<file path="config.mk">
export PLATFORM = ihp-sg13g2
export DESIGN_NAME = spi_master
export DESIGN_NICKNAME = d
export VERILOG_FILES = /design/src/rtl/spi_pkg.sv /design/src/rtl/spi_tick_gen.sv /design/src/rtl/spi_master.sv
export SDC_FILE = /design/constraint.sdc
export NUM_CORES = 1
export LEC_CHECK = 0
export BUFFER_PORTS_ARGS = -buffer_cell sg13g2_buf_2
export CORE_AREA = 17 17 108 111
export DETAILED_ROUTE_END_ITERATION = 10
export DIE_AREA = 0 0 125 128
export SYNTH_ARGS = -nofsm -noshare
export SYNTH_HDL_FRONTEND = slang
export SYNTH_HIERARCHICAL = 1
export SYNTH_SLANG_ARGS = --single-unit
</file>
<file path="constraint.sdc">
create_clock -name i_clk -period 2.77 [get_ports i_clk]
set_clock_uncertainty 0.2 [all_clocks]
set_input_delay 0.554 -clock i_clk [delete_from_list [all_inputs] [get_ports i_clk]]
set_output_delay 0.554 -clock i_clk [all_outputs]
set_load 0.01 [all_outputs]
</file>
<file path="src/rtl/spi_pkg.sv">
// -----------------------------------------------------------------------------
// spi_pkg
// Shared definitions for the SPI master: FSM state encoding, frame geometry
// and the smallest supported SCLK half-period divider.
// -----------------------------------------------------------------------------
package spi_pkg;

    typedef enum logic [2:0] {
        IDLE,
        SETUP,
        SHIFT_HI,
        SHIFT_LO,
        GAP
    } spi_state_e;

    localparam int FRAME_BITS  = 16;
    localparam int ADDR_BITS   = 8;
    localparam int DATA_BITS   = FRAME_BITS - ADDR_BITS;
    localparam int CLK_DIV_MIN = 4;

endpackage

</file>
<file path="src/rtl/spi_tick_gen.sv">
// -----------------------------------------------------------------------------
// spi_tick_gen
// Half-period counter for the SPI master. Reloaded on every FSM state entry;
// asserts o_tick in the last cycle of a CLK_DIV-cycle phase so the FSM moves
// on at the following edge.
//
// Ports:
//   i_clk   system clock (rising edge)
//   i_rst   synchronous active-high reset
//   i_load  reload the counter (asserted in the cycle before a new state)
//   i_run   qualifies the tick; low while the FSM is idle
//   o_tick  phase-complete strobe
// -----------------------------------------------------------------------------
module spi_tick_gen #(
    parameter int CLK_DIV = 4
) (
    input  logic i_clk,
    input  logic i_rst,
    input  logic i_load,
    input  logic i_run,
    output logic o_tick
);

    localparam logic [7:0] RELOAD = 8'(CLK_DIV - 1);

    logic [7:0] r_cnt;

    // NOTE: sequential state is updated with non-blocking assignments so every
    // flop samples the pre-edge values, independent of statement order.
    always_ff @(posedge i_clk) begin
        if (i_rst) begin
            r_cnt <= 8'd0;
        end else if (i_load) begin
            r_cnt <= RELOAD;
        end else if (r_cnt != 8'd0) begin
            r_cnt <= r_cnt - 8'd1;
        end
    end

    assign o_tick = i_run && (r_cnt == 8'd0);

endmodule

</file>
<file path="src/rtl/spi_master.sv">
// -----------------------------------------------------------------------------
// spi_master
// Host-side SPI (mode 0) master. Sends one 16-bit frame per request, address
// byte in bits 15:8 and data byte in bits 7:0, MSB first, with every SCLK
// half-period lasting CLK_DIV system clocks so a slave that oversamples SCLK
// can sample each bit reliably.
//
// Build option: define SPI_MASTER_READBACK_EN to implement MISO capture into
// o_rx_data. When undefined, MISO is ignored and o_rx_data is constant 0.
//
// Ports:
//   i_clk          system clock (rising edge)
//   i_rst          synchronous active-high reset; aborts any frame
//   i_start        frame request, honoured only while idle
//   i_tx_address   address byte (frame bits 15:8)
//   i_tx_data      data byte (frame bits 7:0)
//   i_miso         serial data from the slave
//   o_sclk         SPI clock, idles low
//   o_mosi         serial data to the slave
//   o_ss           slave select, active low
//   o_busy         high from request acceptance through the inter-frame gap
//   o_done         one-cycle pulse in the cycle o_ss returns high
//   o_rx_data      last frame captured from MISO
// -----------------------------------------------------------------------------
module spi_master
    import spi_pkg::*;
#(
    parameter int CLK_DIV = 4
) (
    input  logic                  i_clk,
    input  logic                  i_rst,
    input  logic                  i_start,
    input  logic [ADDR_BITS-1:0]  i_tx_address,
    input  logic [DATA_BITS-1:0]  i_tx_data,
    input  logic                  i_miso,
    output logic                  o_sclk,
    output logic                  o_mosi,
    output logic                  o_ss,
    output logic                  o_busy,
    output logic                  o_done,
    output logic [FRAME_BITS-1:0] o_rx_data
);

    // Dividers below the minimum cannot be sampled by the slave; clamp them.
    localparam int DIV = (CLK_DIV < CLK_DIV_MIN) ? CLK_DIV_MIN : CLK_DIV;

    spi_state_e            r_state;
    spi_state_e            w_next_state;
    logic [FRAME_BITS-1:0] r_tx_sr;
    logic [FRAME_BITS-1:0] w_tx_sr_next;
    logic [3:0]            r_bit_cnt;
    logic [3:0]            w_bit_cnt_next;
    logic                  w_tick;
    logic                  w_state_change;
    logic                  w_accept;
    logic                  w_lo_entry;
    logic                  w_hi_entry;
    logic                  w_gap_entry;
    logic                  w_frame_active_next;

    logic r_sclk;
    logic r_mosi;
    logic r_ss;
    logic r_busy;
    logic r_done;

    spi_tick_gen #(
        .CLK_DIV (DIV)
    ) u_tick_gen (
        .i_clk  (i_clk),
        .i_rst  (i_rst),
        .i_load (w_state_change),
        .i_run  (r_state != IDLE),
        .o_tick (w_tick)
    );

    // NOTE: every signal driven here gets a default first, so no path through
    // the case statement can leave one unassigned and infer a latch.
    always_comb begin
        w_next_state = r_state;
        case (r_state)
            IDLE:     if (i_start) w_next_state = SETUP;
            SETUP:    if (w_tick)  w_next_state = SHIFT_HI;
            SHIFT_HI: if (w_tick)  w_next_state = SHIFT_LO;
            // The bit counter wraps to 15 on entry to the 16th (hold) low
            // phase, which is how the end of the frame is recognised.
            SHIFT_LO: if (w_tick)  w_next_state = (r_bit_cnt == 4'd15) ? GAP : SHIFT_HI;
            GAP:      if (w_tick)  w_next_state = IDLE;
            default:               w_next_state = IDLE;
        endcase
    end

    always_comb begin
        w_state_change      = (w_next_state != r_state);
        w_accept            = (r_state == IDLE) && i_start;
        w_lo_entry          = (w_next_state == SHIFT_LO) && (r_state != SHIFT_LO);
        w_hi_entry          = (w_next_state == SHIFT_HI) && (r_state != SHIFT_HI);
        w_gap_entry         = (w_next_state == GAP) && (r_state != GAP);
        w_frame_active_next = (w_next_state == SETUP) || (w_next_state == SHIFT_HI) ||
                              (w_next_state == SHIFT_LO);

        w_tx_sr_next   = r_tx_sr;
        w_bit_cnt_next = r_bit_cnt;
        if (w_accept) begin
            w_tx_sr_next   = {i_tx_address, i_tx_data};
            w_bit_cnt_next = 4'd15;
        end else if (w_lo_entry) begin
            w_bit_cnt_next = r_bit_cnt - 4'd1;
            // On the last low phase bit 0 stays on MOSI as the hold bit.
            if (r_bit_cnt != 4'd0) begin
                w_tx_sr_next = r_tx_sr << 1;
            end
        end
    end

    // Pin outputs are registered from the next-state values so they change
    // together with the state and never glitch.
    always_ff @(posedge i_clk) begin
        if (i_rst) begin
            r_state   <= IDLE;
            r_tx_sr   <= '0;
            r_bit_cnt <= 4'd15;
            r_sclk    <= 1'b0;
            r_mosi    <= 1'b0;
            r_ss      <= 1'b1;
            r_busy    <= 1'b0;
            r_done    <= 1'b0;
        end else begin
            r_state   <= w_next_state;
            r_tx_sr   <= w_tx_sr_next;
            r_bit_cnt <= w_bit_cnt_next;
            r_sclk    <= (w_next_state == SHIFT_HI);
            r_mosi    <= w_frame_active_next ? w_tx_sr_next[FRAME_BITS-1] : 1'b0;
            r_ss      <= !w_frame_active_next;
            r_busy    <= (w_next_state != IDLE);
            r_done    <= w_gap_entry;
        end
    end

    assign o_sclk = r_sclk;
    assign o_mosi = r_mosi;
    assign o_ss   = r_ss;
    assign o_busy = r_busy;
    assign o_done = r_done;

`ifdef SPI_MASTER_READBACK_EN
    logic [FRAME_BITS-1:0] r_rx_sr;
    logic [FRAME_BITS-1:0] r_rx_data;

    // The shift register needs no per-frame clear: all 16 bits are replaced
    // by the 16 rising edges of every frame.
    always_ff @(posedge i_clk) begin
        if (i_rst) begin
            r_rx_sr   <= '0;
            r_rx_data <= '0;
        end else begin
            if (w_hi_entry) begin
                r_rx_sr <= {r_rx_sr[FRAME_BITS-2:0], i_miso};
            end
            if (w_gap_entry) begin
                r_rx_data <= r_rx_sr;
            end
        end
    end

    assign o_rx_data = r_rx_data;
`else
    logic w_unused_rx;
    assign w_unused_rx = i_miso ^ w_hi_entry;
    assign o_rx_data   = '0;
`endif

endmodule

</file>
* After elaboration in Yosys (flattened, before gate mapping)
Cells that the tools add are included.
** Word-level totals
- Register bits after elaboration :: 36
- Bits of input ports :: 20
- Output and inout port bits :: 21
- Word-level logic and storage cells :: 58
** Operators by class
- Add/subtract/negate cells :: 2
- Equal/unequal tests :: 12
- Muxes and demuxes :: 12
- Bitwise operators :: 1
- Reduce and logical (&&, ||, !) cells :: 20
** Operators by type and width (number)
- 16-bit two-way mux :: 3
- 3-bit two-way mux :: 6
- 3-bit case mux with 5 select lines :: 1
- 3-bit by 2-bit equality test with 1-bit output, second input constant :: 4
- 8-bit zero test :: 1
- 8-bit nonzero test :: 1
- 8-bit by 1-bit subtractor with 8-bit output, second input constant :: 1
- 3-bit by 1-bit equality test with 1-bit output, second input constant :: 2
- 3-bit equality test, second input constant :: 2
- 2-bit nonzero test :: 3
- 3-bit nonzero test :: 2
- 2-bit OR reduction :: 3
- 4-bit equality test, second input constant :: 1
- 1-bit logical AND :: 4
- 2-bit two-way mux :: 2
- 4-bit nonzero test :: 1
- 4-bit by 1-bit subtractor with 4-bit output, second input constant :: 1
- 3-bit zero test :: 1
- 3-bit by 2-bit != test with 1-bit output, second input constant :: 1
- 3-bit != test :: 1
- 3-bit != test, second input constant :: 1
- 1-bit logical OR :: 2
- 2-bit AND reduction :: 1
- 1-bit zero test :: 1
- 1-bit NOT :: 1

* Longest topological paths before layout
Gate-level depths: netlist of run 1.
- Word-level depth :: 9
- Depth in mapped cells :: 11
- Gate-level depth less buffers :: 7

* Hierarchy
Netlist of run 1, hierarchy kept.
** Modules (own cells, without submodules)
- spi_master :: times used 1, cells each 158, area an instance 2652.1 µm², sequential area each 1371.7 µm²
- spi_tick_gen :: times used 1, cells each 45, area an instance 747.5 µm², sequential area each 391.9 µm²

* Worst setup path after synthesis of run 1
No wires, ideal clock.
- Path type :: reg-to-reg
- From :: register u_tick_gen.r_cnt[0]
- To :: register r_mosi (netlist: o_mosi)
- Library setup time :: 0.127 ns
- Arrival :: 1.323 ns
- Data required time :: 2.443 ns
- Slack :: 1.120 ns
- Cell stages (with the launch flop) :: 11
- Path buffers :: 3
- Period minus slack after synthesis :: 1.650 ns
- Cells stage by stage :: dfrbpq_1 or4_1 buf_4 nor2_1 and2_1 buf_8 nand2b_2 or3_1 buf_8 a221oi_1 nor3_1
** Between the ends
- Word-level cells in the longest chain between the ends :: 9
- Elaborated cells on any way between the ends :: 17
- Classes of those cells :: eq/ne: 3; mux: 7; bitwise: 1; reduce/logical: 6
** Ends and longest elaborated chain
- start: declaration :: RTL line spi_tick_gen.sv:26 : logic [7:0] r_cnt;
- start signal: assignment :: RTL line spi_tick_gen.sv:36 : r_cnt <= r_cnt - 8'd1;
- 8-bit zero test (*) :: RTL line spi_tick_gen.sv:40 : assign o_tick = i_run && (r_cnt == 8'd0);
- 1-bit logical AND (*) :: RTL line spi_tick_gen.sv:40
- named net w_tick :: RTL line spi_master.sv:53 : logic w_tick;
- 3-bit two-way mux, on equally long branches
- 3-bit case mux with 5 select lines (*) :: RTL line spi_master.sv:81 : case (r_state)
- 3-bit by 1-bit equality test with 1-bit output / 3-bit by 2-bit equality test with 1-bit output (equally long branches) :: RTL line spi_master.sv:99 : w_frame_active_next = (w_next_state == SETUP) || (w_next_state == SHIFT_HI) ||
- 1-bit logical OR (2 in series) :: RTL line spi_master.sv:99
- 1-bit NOT (no line)
- 2-bit OR reduction (no line)
- end signal: assignment :: RTL line spi_master.sv:133 : r_mosi <= w_frame_active_next ? w_tx_sr_next[FRAME_BITS-1] : 1'b0;
- end: declaration :: RTL line spi_master.sv:62 : logic r_mosi;
Mark *: on every way through the listed nets, which the timed path passes. The rest lies on a longest branch. The select of a mux whose other input is x is not followed.
A chain may end at the register's enable or synchronous reset.

* Worst setup path after layout of run 1
- From :: register u_tick_gen.r_cnt[6]
- To :: register r_tx_sr[4]
** Between the ends
- Word-level cells in the longest chain between the ends :: 8
- Elaborated cells on any way between the ends :: 11
- Classes of those cells :: eq/ne: 1; mux: 5; reduce/logical: 5
** Ends and longest elaborated chain
- 8-bit zero test (*) :: RTL line spi_tick_gen.sv:40
- 1-bit logical AND (*) :: RTL line spi_tick_gen.sv:40
- named net w_tick :: RTL line spi_master.sv:53
- 3-bit two-way mux, on equally long branches
- 3-bit case mux with 5 select lines (*) :: RTL line spi_master.sv:81
- 3-bit by 2-bit equality test with 1-bit output (*) :: RTL line spi_master.sv:96 : w_lo_entry = (w_next_state == SHIFT_LO) && (r_state != SHIFT_LO);
- 1-bit logical AND (*) :: RTL line spi_master.sv:96
- 2-bit nonzero test (no line) (*)
- 2-bit AND reduction (no line) (*)
- end signal: assignment :: RTL line spi_master.sv:130 : r_tx_sr <= w_tx_sr_next;
- end: declaration :: RTL line spi_master.sv:49 : logic [FRAME_BITS-1:0] r_tx_sr;
Mark *: on every way through the listed nets, which the timed path passes. The rest lies on a longest branch.

==> results of run 1 <==
## power by group through the flow
stage | combinational, mW | sequential (mW) | clock, mW
2_1_floorplan | 0.139 | 0.782 | 0
3_3_place_gp | 0.156 | 0.784 | 0
3_5_place_dp | 0.158 | 0.785 | 0
4_1_cts | 0.158 | 0.777 | 0.256
5_1_grt | 0.182 | 0.780 | 0.279
6_report | 0.160 | 0.777 | 0.243
## worst max-delay path: cells and delay by family, from the launching register on
kind | cells | cell delay (ns)
AOI/OAI and AO/OA | 1 | 0.07
buffers and inverters | 2 | 0.32
DFF | 1 | 0.22
and+or+nand+nor | 6 | 1.01
## Yosys cell counts, drive strengths merged
cell type | n | area [um2]
a21oi | 26 | 236
or2 | 5 | 47.2
o21ai | 9 | 81.6
nand2 | 6 | 47.2
nor3 | 11 | 114
or3 | 2 | 27.2
inv | 6 | 32.7
and3 | 1 | 12.7
tielo | 1 | 7.26
nand3 | 16 | 145
nor4 | 4 | 54.4
xnor2 | 1 | 14.5
nand4 | 1 | 10.9
dfrbpq | 36 | 1760
and2 | 4 | 36.3
buf | 27 | 279
nand2b | 8 | 83.5
nor2 | 12 | 87.1
or4 | 4 | 58.1
nand3b | 3 | 38.1
a22oi | 15 | 163
and4 | 1 | 16.3
tiehi | 2 | 14.5
a221oi | 2 | 29.0
## metal layers
layer   up-vias  wire length (um)  track usage (%)
Metal4        0                27                0
Metal2      628              2910             12.4
Metal3        9              2460             8.36
Metal5        -                 0                0
Metal1      821                 -                -
## cells in the final DEF, fill, tap and decap left out, types with 3 or more instances in the layout
cell,count
a22oi_1,15
or2_1,4
nor4_1,3
tiehi,36
inv_1,10
o21ai_1,9
or4_1,4
buf_2,23
nand2b_1,6
a21oi_1,26
tielo,16
dfrbpq_1,36
and2_1,4
nand2_1,5
buf_4,9
nand3_1,16
nor2_1,12
nand3b_1,3
nor3_1,9
buf_1,11
## registers in the layout, indices dropped and copies added (netlist names)
name / flops
o_busy: 1
o_done: 1
o_mosi: 1
o_sclk: 1
o_ss: 1
r_bit_cnt: 4
r_state: 3
r_tx_sr: 16
u_tick_gen/r_cnt: 8
## logic make-up (layout without fill, tap and decap cells)
logic type	after synthesis	in the layout	synth area share [%]
other	3	52	0.640
buffers and inverters	33	53	9.18
xor gates and xnor gates	1	1	0.427
DFF	36	36	51.9
and+or+nand+nor	78	78	22.9
AOI/OAI and AO/OA	52	52	15.0
## final cells by class
type	count	area [um2]	share of cell area (%)
Clock inverter	4	21.8	0.556
Inverter	6	32.7	0.834
Clock buffer	9	131	3.33
Sequential cell	36	1760	45.0
Multi-Input combinational cell	131	1300	33.3
Timing Repair Buffer	34	288	7.36
Tie cell	52	377	9.63
## worst min-delay path by stage
| stage | from | to | slack, ns | cells after the start |
|---|---|---|---|---|
| global placement | r_tx_sr[14] | r_tx_sr[14] | 0.09 | 2 |
| finish | r_tx_sr[8] | r_tx_sr[8] | 0.10 | 2 |
| global route | r_tx_sr[9] | r_tx_sr[9] | 0.13 | 2 |
| floorplan | r_tx_sr[14] | r_tx_sr[14] | 0.08 | 2 |
| detailed placement | r_tx_sr[7] | r_tx_sr[7] | 0.1 | 2 |
| CTS | r_tx_sr[7] | r_tx_sr[7] | 0.11 | 2 |
## metrics by stage
step	area (um2)	utilization [%]	worst slack (ns)	power, mW	hold slack [ns]
6_report	3920	47.6	0.837	1.18	0.105
5_1_grt	3920	47.6	0.658	1.24	0.131
4_1_cts	3920	47.6	0.837	1.19	0.109
3_5_place_dp	3760	45.7	0.859	0.942	0.0977
3_3_place_gp	3760	45.7	0.867	0.941	0.0920
2_1_floorplan	3760	-	1.12	0.921	0.0822
==> summary.md, run 1 <==
| Metric | Value |
|---|---|
| RSZ-0062 raised after global routing | `false` |
| R2R Setup Slk | `0.84 ns` |
| Dpl cells | `259` |
| Die W | `125 um` |
| Post-DP HPWL | `4020 um` |
| Post-Synthesis Cell Area | `3400 um2` |
| Post-route ant nets | `0` |
| Via/cell ratio | `5.36` |
| Layout cell share with drive strength beyond 1 | `15.1%` |
| Least-Margin Pin Slew | `0.245 ns` |
| # clock sinks | `36` |
| Num CTS Buffers | `9` |
| Synth unique cells | `33` |
| Cell with the largest stage delay on the worst path | `or4_1` |
| Fmax | `0.517 GHz` |
| DR DRC count | `0` |
| Clock tree buffer depth | `2` |
| P&R area growth vs syn | `15.2%` |
| Clock-pin slew on the worst setup and hold paths | `0.04 ns` |
| Post-Synthesis Cells | `203` |
| Core box area | `8230 um2` |
| Max VDD drop | `2220 uV` |
| GRT overflow | `0` |
| Antenna violations before repair | `0` |
| CTS tree | `done` |
| Final worst-path cycle share | `69.8%` |
| Worst Reg2Reg Path Length in Cells | `9` |
| DR WL/cell | `19.9 um` |
| Max Cap Violations | `0` |
| Port buffer count | `23` |
| Synth Area per Inst | `16.7 um2` |
| Setup Crit Path Kind | `flip-flop to flip-flop` |
| Via Count | `1458` |
| Clock group share of total power | `20.6%` |
| Hold Path Class | `flip-flop to flip-flop` |
| Post-CTS Setup Bufs | `0` |
| Power Density | `301 nW/um2` |
| Setup crit start | `u_tick_gen/r_cnt[6]` |
| Synth warn | `4` |
| Largest net degree at the start of global routing | `9` |
| Hold Buf Count CTS | `0` |
| Critical path launch point type | `flip-flop` |
| CP arrival | `1.83 ns` |
| Minimum clock period after layout | `1.93 ns` |
| Most used cell, CP | `buf_1` |
| Register area share after synthesis | `51.9%` |
| Vias in the first global route | `1480` |
| Layout Nets | `290` |
| Final Non-Filler Cells | `272` |
| Rel. slew slack | `90.2%` |
| Internal power | `0.943 mW` |
| GRT Overall Usage | `5.05%` |
| First-pass GRT wire length | `8810 um` |
| 1st-iter DRT viols | `69` |
| Switching pwr | `0.237 mW` |
| WL final | `5410 um` |
| Die area | `16000 um2` |
| Well tap count | `0` |
| Leakage | `280 nW` |
| Required time worst endpoint | `2.67 ns` |
| Gpl congestion | `0.484` |
| Die H | `128 um` |
| Reg2reg end | `r_tx_sr[4]` |
| Setup violations, final | `0` |
| Post_cts resized | `0` |
| Worst setup EP type | `flip-flop` |
| Crit path max fanout | `8` |
| Final Hold Fails | `0` |
| Sw Share | `20.1%` |
| Reg power frac | `65.8%` |
| Filler cell count | `510` |
| Clock latency on the worst-skew pair | `0.22 ns` |
| Status | `finished clean` |
| R2r startpoint | `u_tick_gen/r_cnt[6]` |
| Starting Density | `41.3%` |
| Max incr delay on CP | `0.27 ns` |
| Htree depth | `3` |
| FF+latch count, synth | `36` |
| Worst setup endpoint | `r_tx_sr[4]` |
| Final count of pins violating max slew | `0` |
| Max-fanout violation count | `0` |
| Ant. Diodes | `0` |
| Initial DRT Pass Iterations | `4` |
| Clock root cell | `buf_4` |
| Setup tns final | `0 ns` |
| Critical-path cell list | `or4_1 > nor2_1 > and2_1 > nand2b_2 > or3_1 > buf_1 > buf_1 > nand3_1 > a21oi_1` |
| Rows | `24` |
| Gate power share | `13.5%` |
| IO Pins | `41` |
(Power assumes the default switching activity.)
==> run 2: changes to the inputs <==
--- a/config.mk
+++ b/config.mk
@@ -9,6 +9,7 @@
 export CORE_AREA = 17 17 108 111
 export DETAILED_ROUTE_END_ITERATION = 10
 export DIE_AREA = 0 0 125 128
+export PLACE_DENSITY = 0.66
 export SYNTH_ARGS = -nofsm -noshare
 export SYNTH_HDL_FRONTEND = slang
 export SYNTH_HIERARCHICAL = 1
==> constraint.sdc (replaced) <==
create_clock -name i_clk -period 1.7 [get_ports i_clk]
set_clock_uncertainty 0.2 [all_clocks]
set_input_delay 0.34 -clock i_clk [delete_from_list [all_inputs] [get_ports i_clk]]
set_output_delay 0.34 -clock i_clk [all_outputs]
set_load 0.01 [all_outputs]
==> summary.md, run 2 (synthesized netlist as in run 1, its figures left out) <==
| Metric | Value |
|---|---|
| Status | `finished clean` |
| CTS tree | `done` |
| Worst Reg2Reg Path Length in Cells | `8 (-1)` |
| Final worst-path cycle share | `92.1% (+22 points)` |
| 1st-iter DRT viols | `53 (-23%)` |
| Max Cap Violations | `0 (unchanged)` |
| Regs by FF count | `r_tx_sr (16), u_tick_gen/r_cnt (8), r_bit_cnt (4)` |
| Worst Hold Launch | `i_tx_data[0]` |
| Setup tns final | `0 ns (unchanged)` |
| Reg2reg end | `r_bit_cnt[3]` |
| CP arrival | `1.47 ns (-0.36 ns)` |
| Core box area | `8230 um2 (unchanged)` |
| Final Hold Fails | `0 (unchanged)` |
| Max VDD drop | `3950 uV (+78%)` |
| IO Pins | `41 (unchanged)` |
| Highest-count cells in the layout ignoring fill and taps | `dfrbpq_1, tiehi, a21oi_1, buf_2, buf_1` |
| Power Density | `485 nW/um2 (+61%)` |
| GRT Overall Usage | `5.03% (-0.019 points)` |
| Rel. slew slack | `91.5% (+1.2 points)` |
| Hold Path Cell Cnt | `3 (+1)` |
| Die W | `125 um (unchanged)` |
| First-pass GRT wire length | `8760 um (-0.57%)` |
| Die H | `128 um (unchanged)` |
| P&R area growth vs syn | `18.0%` |
| Well tap count | `0 (unchanged)` |
| Port buffer count | `23 (unchanged)` |
| Clock root cell | `buf_4` |
| Leakage | `276 nW (-1.5%)` |
| Minimum clock period after layout | `1.57 ns (-0.368 ns)` |
| Die area | `16000 um2 (unchanged)` |
| Critical path launch point type | `flip-flop` |
| Gpl congestion | `0.493 (+2.0%)` |
| Final count of pins violating max slew | `0 (unchanged)` |
| Top reg by flops | `r_tx_sr` |
| Layout cell share with drive strength beyond 1 | `16.3% (+1.2 points)` |
| Setup Crit Path Kind | `flip-flop to flip-flop` |
| DR WL/cell | `19.1 um (-4.1%)` |
| Starting Density | `41.3% (unchanged)` |
| R2R Setup Slk | `0.13 ns (-0.70 ns)` |
| Layout Nets | `301 (+3.8%)` |
| Hold Path Class | `input port to flip-flop` |
| Post-route ant nets | `0 (unchanged)` |
| Worst Setup Slack, final | `0.135 ns (-0.703 ns)` |
| Antenna violations before repair | `0 (unchanged)` |
| Final Total Pwr | `1.95 mW (+65%)` |
| Via Count | `1518 (+4.1%)` |
| Clock-pin slew on the worst setup and hold paths | `0.04 ns (about the same)` |
| Clock tree buffer depth | `2 (unchanged)` |
| Crit path max fanout | `4 (-4)` |
| Fmax | `0.639 GHz (+23%)` |
| Largest net degree at the start of global routing | `9 (unchanged)` |
| R2r startpoint | `u_tick_gen/r_cnt[2]` |
| Least-Margin Pin Slew | `0.214 ns (-0.0310 ns)` |
| Via/cell ratio | `5.36 (about the same)` |
| Filler cell count | `504 (-1.2%)` |
| Worst setup EP type | `flip-flop` |
| Num CTS Buffers | `9 (unchanged)` |
| Largest register FFs | `16 (unchanged)` |
| Post-DP HPWL | `4190 um (+4.3%)` |
| RSZ-0062 raised after global routing | `false` |
| Setup violations, final | `0 (unchanged)` |
| Fin util | `48.8% (+1.2 points)` |
| Clock latency on the worst-skew pair | `0.22 ns (about the same)` |
| DR DRC count | `0 (unchanged)` |
| Vias in the first global route | `1509 (+2.0%)` |
| # clock sinks | `36 (unchanged)` |
| Max-fanout violation count | `0 (unchanged)` |
| Hold Buf Count CTS | `0 (unchanged)` |
| Required time worst endpoint | `1.60 ns (-1.07 ns)` |
| WL final | `5390 um (-0.26%)` |
| Initial DRT Pass Iterations | `4 (unchanged)` |
| Hold Path End | `r_tx_sr[0]` |
| Htree depth | `3 (unchanged)` |
| Rows | `24 (unchanged)` |
| GRT overflow | `0 (unchanged)` |
| Ant. Diodes | `0 (unchanged)` |
| DP Worst Slack | `0.0779 ns (-0.781 ns)` |
## run 2: cell count changes in the layout (fill, tap and decap cells not counted), sizes merged
cell	previous run	this run
buf	43	54
## run 2: layer usage
layer | wire length (um) | track usage, % | up-vias
Metal5 | 0 | 0 | -
Metal2 | 2840 | 12.5 | 654
Metal3 | 2460 | 8.16 | 22
Metal4 | 91 | 0 | 0
Metal1 | - | - | 842
## run 2: where the power goes
group	total [mW]	switching (mW)	internal, mW
Clock	0.393	0.192	0.201
Combinational	0.290	0.170	0.120
Sequential	1.26	0.0306	1.23
## run 2: critical path, cell delays in order, from the launching register on
cell and delay, ns:
dfrbpq_1 0.20, or4_1 0.23, nor2_2 0.08, and2_2 0.13, nand2b_2 0.08, buf_1 0.11, nor4_1 0.21, xnor2_1 0.14
nand2_1 0.06
## run 2: worst max-delay path by stage
stage | end | from | slack [ns] | cells after the start
2_1_floorplan | o_mosi | u_tick_gen/r_cnt[0] | 0.05 | 10
3_3_place_gp | o_mosi | u_tick_gen/r_cnt[2] | 0.1 | 8
3_5_place_dp | o_mosi | u_tick_gen/r_cnt[2] | 0.08 | 8
4_1_cts | o_mosi | u_tick_gen/r_cnt[2] | 0.06 | 8
5_1_grt | o_mosi | u_tick_gen/r_cnt[2] | 0.006 | 7
6_report | r_bit_cnt[3] | u_tick_gen/r_cnt[2] | 0.13 | 8
## run 2: area by class of cell
class / instances / area [um2] / share of cell area (%)
tie cells: 52 / 377 / 9.40
flip-flops and latches: 36 / 1760 / 43.9
inverters: 6 / 32.7 / 0.814
clock buffers: 9 / 131 / 3.25
multi-input cells: 131 / 1310 / 32.6
clock inverters: 4 / 21.8 / 0.542
repair buffers: 45 / 379 / 9.45
## run 2: what timing repair did
action	in CTS	in global routing
setup buffers	0	2
resized for setup	0	2
setup endpoints to repair	0	18
hold endpoints to repair	0	0
## run 2: stage by stage
stage               instances  instance area, um2  hold slack (ns)
floorplan                 252                3760           0.0822
global placement          268                3840           0.0914
detailed placement        268                3840           0.0963
CTS                       281                3990           0.0755
global route              283                4010           0.0648
finish                    283                4010           0.0843
==> run 3: changes to the inputs <==
--- a/config.mk
+++ b/config.mk
@@ -5,11 +5,12 @@
 export SDC_FILE = /design/constraint.sdc
 export NUM_CORES = 1
 export LEC_CHECK = 0
+export ABC_AREA = 1
 export BUFFER_PORTS_ARGS = -buffer_cell sg13g2_buf_2
-export CORE_AREA = 17 17 108 111
+export CORE_AREA = 17 17 110 113
 export DETAILED_ROUTE_END_ITERATION = 10
-export DIE_AREA = 0 0 125 128
-export PLACE_DENSITY = 0.66
+export DIE_AREA = 0 0 127 130
+export PLACE_DENSITY = 0.65
 export SYNTH_ARGS = -nofsm -noshare
 export SYNTH_HDL_FRONTEND = slang
 export SYNTH_HIERARCHICAL = 1
==> summary.md, run 3 <==
| Metric | Value |
|---|---|
| Status | `finished clean` |
| Post-synth top area share | `50.3% (-1.5 points)` |
| Largest register FFs | `16 (unchanged)` |
| DR WL/cell | `17.6 um (-7.9%)` |
| Max incr delay on CP | `0.19 ns (-0.04 ns)` |
| Num CTS Buffers | `9 (unchanged)` |
| # clock sinks | `36 (unchanged)` |
| Largest net degree at the start of global routing | `9 (unchanged)` |
| Required time worst endpoint | `1.60 ns (about the same)` |
| Layout cell share with drive strength beyond 1 | `26.3% (+10 points)` |
| Htree depth | `3 (unchanged)` |
| CP arrival | `1.54 ns (+0.07 ns)` |
| Setup Crit Path Kind | `flip-flop to flip-flop` |
| Most common cell after layout, fill and taps aside | `nor2_1` |
| Hold Buf Count CTS | `0 (unchanged)` |
| Synth warn | `4 (unchanged)` |
| Top reg by flops | `r_tx_sr` |
| Post-route Metal2 wirelength | `3370 um (+19%)` |
| WL Metal3 | `2480 um (+0.81%)` |
| Final Hold Fails | `0 (unchanged)` |
| Max layer used | `Metal4` |
| Worst setup EP type | `flip-flop` |
| Register area share after synthesis | `50.3% (-1.5 points)` |
| Post-synth top area cell | `dfrbpq_1` |
| Via/cell ratio | `4.50 (-16%)` |
| Hold Path Class | `input port to flip-flop` |
| Final Non-Filler Cells | `334 (+18%)` |
| R2r startpoint | `u_tick_gen/r_cnt[1]` |
| Ys flop type | `dfrbpq_1` |
| Dpl cells | `316 (+18%)` |
| Clock-pin slew on the worst setup and hold paths | `0.04 ns (about the same)` |
| Setup violations, final | `0 (unchanged)` |
| Ant. Diodes | `0 (unchanged)` |
| Die area | `16500 um2 (+3.2%)` |
| RSZ-0062 raised after global routing | `true` |
| Port buffer count | `23 (unchanged)` |
| CTS tree | `done` |
| Least-Margin Pin Slew | `0.194 ns (-0.0196 ns)` |
| Dominant cell by count in the synthesized netlist | `nor2_1` |
| Footprint of the multi-input gates | `1430 um2 (+9.6%)` |
| Internal power | `1.77 mW (+14%)` |
| Critical path launch point type | `flip-flop` |
| Layout Nets | `352 (+17%)` |
| Core box area | `8400 um2 (+2.1%)` |
| Clock root cell | `buf_4` |
| Setup crit start | `u_tick_gen/r_cnt[1]` |
| Crit path max fanout | `3 (-1)` |
| GRT Overall Usage | `4.82% (-0.21 points)` |
| Minimum clock period after layout | `1.64 ns (+0.0790 ns)` |
| Sw Share | `25.1% (+4.9 points)` |
| Vias in the first global route | `1554 (+3.0%)` |
| Die W | `127 um (+1.6%)` |
| IO Pins | `41 (unchanged)` |
| Post-Synthesis Cells | `246 (+21%)` |
| Rows | `24 (unchanged)` |
| Synth Area per Inst | `14.2 um2 (-15%)` |
| Highest-count cells in the layout ignoring fill and taps | `nor2_1, tiehi, dfrbpq_1` |
| Initial DRT Pass Iterations | `3 (-1)` |
| Starting Density | `41.7% (+0.37 points)` |
| Well tap count | `0 (unchanged)` |
| Reg power frac | `57.3% (-7.6 points)` |
| Via Count | `1504 (-0.92%)` |
| Antenna violations before repair | `0 (unchanged)` |
| Ranking of synthesized cells by area | `dfrbpq_1, nor2_1, nand2_1, inv_1, o21ai_1` |
| Die H | `130 um (+1.6%)` |
| Power Density | `540 nW/um2 (+11%)` |
| Rel. slew slack | `92.2% (+0.78 points)` |
| Filler cell count | `527 (+4.6%)` |
| Gpl congestion | `0.488 (-1.1%)` |
| Clock latency on the worst-skew pair | `0.23 ns (about the same)` |
| Final worst-path cycle share | `96.7% (+4.6 points)` |
| Sequential cell area | `1770 um2 (+0.31%)` |
| Worst Hold Launch | `i_rst` |
| Critical-path cell list | `nor2_2 > nand4_1 > nor3_2 > nand2_2 > nor2b_2 > buf_2 > nand2_2 > inv_2 > nor2_2 > o21ai_1 > inv_1 > nand3_1 > nand2_1 > nor2b_1` |
| DR DRC count | `0 (unchanged)` |
| WL final | `5860 um (+8.7%)` |
| Max-fanout violation count | `0 (unchanged)` |
| Cell with the largest stage delay on the worst path | `dfrbpq_2` |
| First-pass GRT wire length | `8810 um (+0.57%)` |
| Regs by FF count | `r_tx_sr (16), u_tick_gen/r_cnt (8), r_bit_cnt (4)` |
| Max Cap Violations | `0 (unchanged)` |
| Synth unique cells | `25 (-24%)` |
| Fmax | `0.608 GHz (-4.8%)` |
| FF+latch count, synth | `36 (unchanged)` |
| Leakage | `263 nW (-4.9%)` |
| Clock tree buffer depth | `2 (unchanged)` |
| GRT overflow | `0 (unchanged)` |
| Switching pwr | `0.594 mW (+51%)` |
| Post-route ant nets | `0 (unchanged)` |
| P&R area growth vs syn | `25.0%` |
| Final count of pins violating max slew | `0 (unchanged)` |
| Gate power share | `25.9% (+11 points)` |
| DR WL Metal4 | `8 um (-91%)` |
| Post-DP HPWL | `4340 um (+3.6%)` |
| 1st-iter DRT viols | `55 (+3.8%)` |
| Max VDD drop | `17400 uV (+340%)` |
| Worst hold slack | `0.0900 ns (+0.00570 ns)` |
| Synth cell count leaders | `nor2_1, dfrbpq_1, nand2_1` |
| Post-Synthesis Cell Area | `3500 um2 (+3.0%)` |
| Clock group share of total power | `16.9% (-3.3 points)` |
==> run 3: routing by layer <==
| layer | vias to the layer above | global-route usage [%] |
|---|---|---|
| Metal1 | 892 | - |
| Metal2 | 608 | 11.2 |
| Metal3 | 4 | 8.32 |
| Metal4 | 0 | 0 |
| Metal5 | - | 0 |
==> run 3: final cells by class <==
| class | count | share of cell area (%) |
|---|---|---|
| clock buffers | 9 | 2.98 |
| clock inverters | 4 | 0.497 |
| inverters | 30 | 4.19 |
| multi-input cells | 155 | 32.7 |
| flip-flops and latches | 36 | 40.4 |
| tie cells | 52 | 8.62 |
| repair buffers | 48 | 10.6 |
==> run 3: stage by stage <==
step / utilization, % / total power, mW / worst slack, ns / setup TNS [ns] / instance area [um2]
floorplan: - / 1.74 / 0.0193 / 0 / 3860
global placement: 48.0 / 1.86 / 0.0628 / 0 / 4030
detailed placement: 48.0 / 1.87 / 0.0421 / 0 / 4030
CTS: 49.8 / 2.28 / 0.0230 / 0 / 4190
global route: 52.1 / 2.51 / -0.113 / -1.24 / 4380
finish: 52.1 / 2.37 / 0.0556 / 0 / 4380
==> run 3: critical path: cells and delay by family, from the launching register on <==
kind	cells	cell delay (ns)
buffers and inverters	3	0.24
AOI/OAI and AO/OA	1	0.07
DFF	1	0.19
and+or+nand+nor	10	0.82
==> run 3: power by group through the flow <==
stage / Combinational [mW] / Clock, mW / Sequential (mW)
after floorplan: 0.384 / 0 / 1.35
after CTS: 0.513 / 0.417 / 1.35
after detailed placement: 0.511 / 0 / 1.36
after global placement: 0.503 / 0 / 1.36
after global routing: 0.685 / 0.459 / 1.36
final: 0.612 / 0.399 / 1.36
==> run 3: repair_timing <==
action / CTS / global route
gates resized for setup: 0 / 35
setup buffers: 0 / 5
endpoints found under the setup margin: 0 / 27
endpoints found under the hold margin: 0 / 0
==> run 3: logic make-up (layout without fill, tap and decap cells) <==
kind of cell,Yosys count,after routing,share of synthesized area [%]
buffers and inverters,52,91,11.2
AO/OA/AOI/OAI,25,25,6.47
XOR/XNOR,4,4,1.66
flip-flops,36,36,50.3
AND/OR/NAND/NOR,126,126,29.7
other,3,52,0.621
==> run 3: path summary, 6_finish.rpt <==
kind | end | cells past startpoint | slack [ns]
max | u_tick_gen/r_cnt[1] | 14 | 0.06
min | r_state[1] | 2 | 0.09
max reg2reg | u_tick_gen/r_cnt[1] | 14 | 0.06
min reg2reg | r_tx_sr[0] | 2 | 0.11
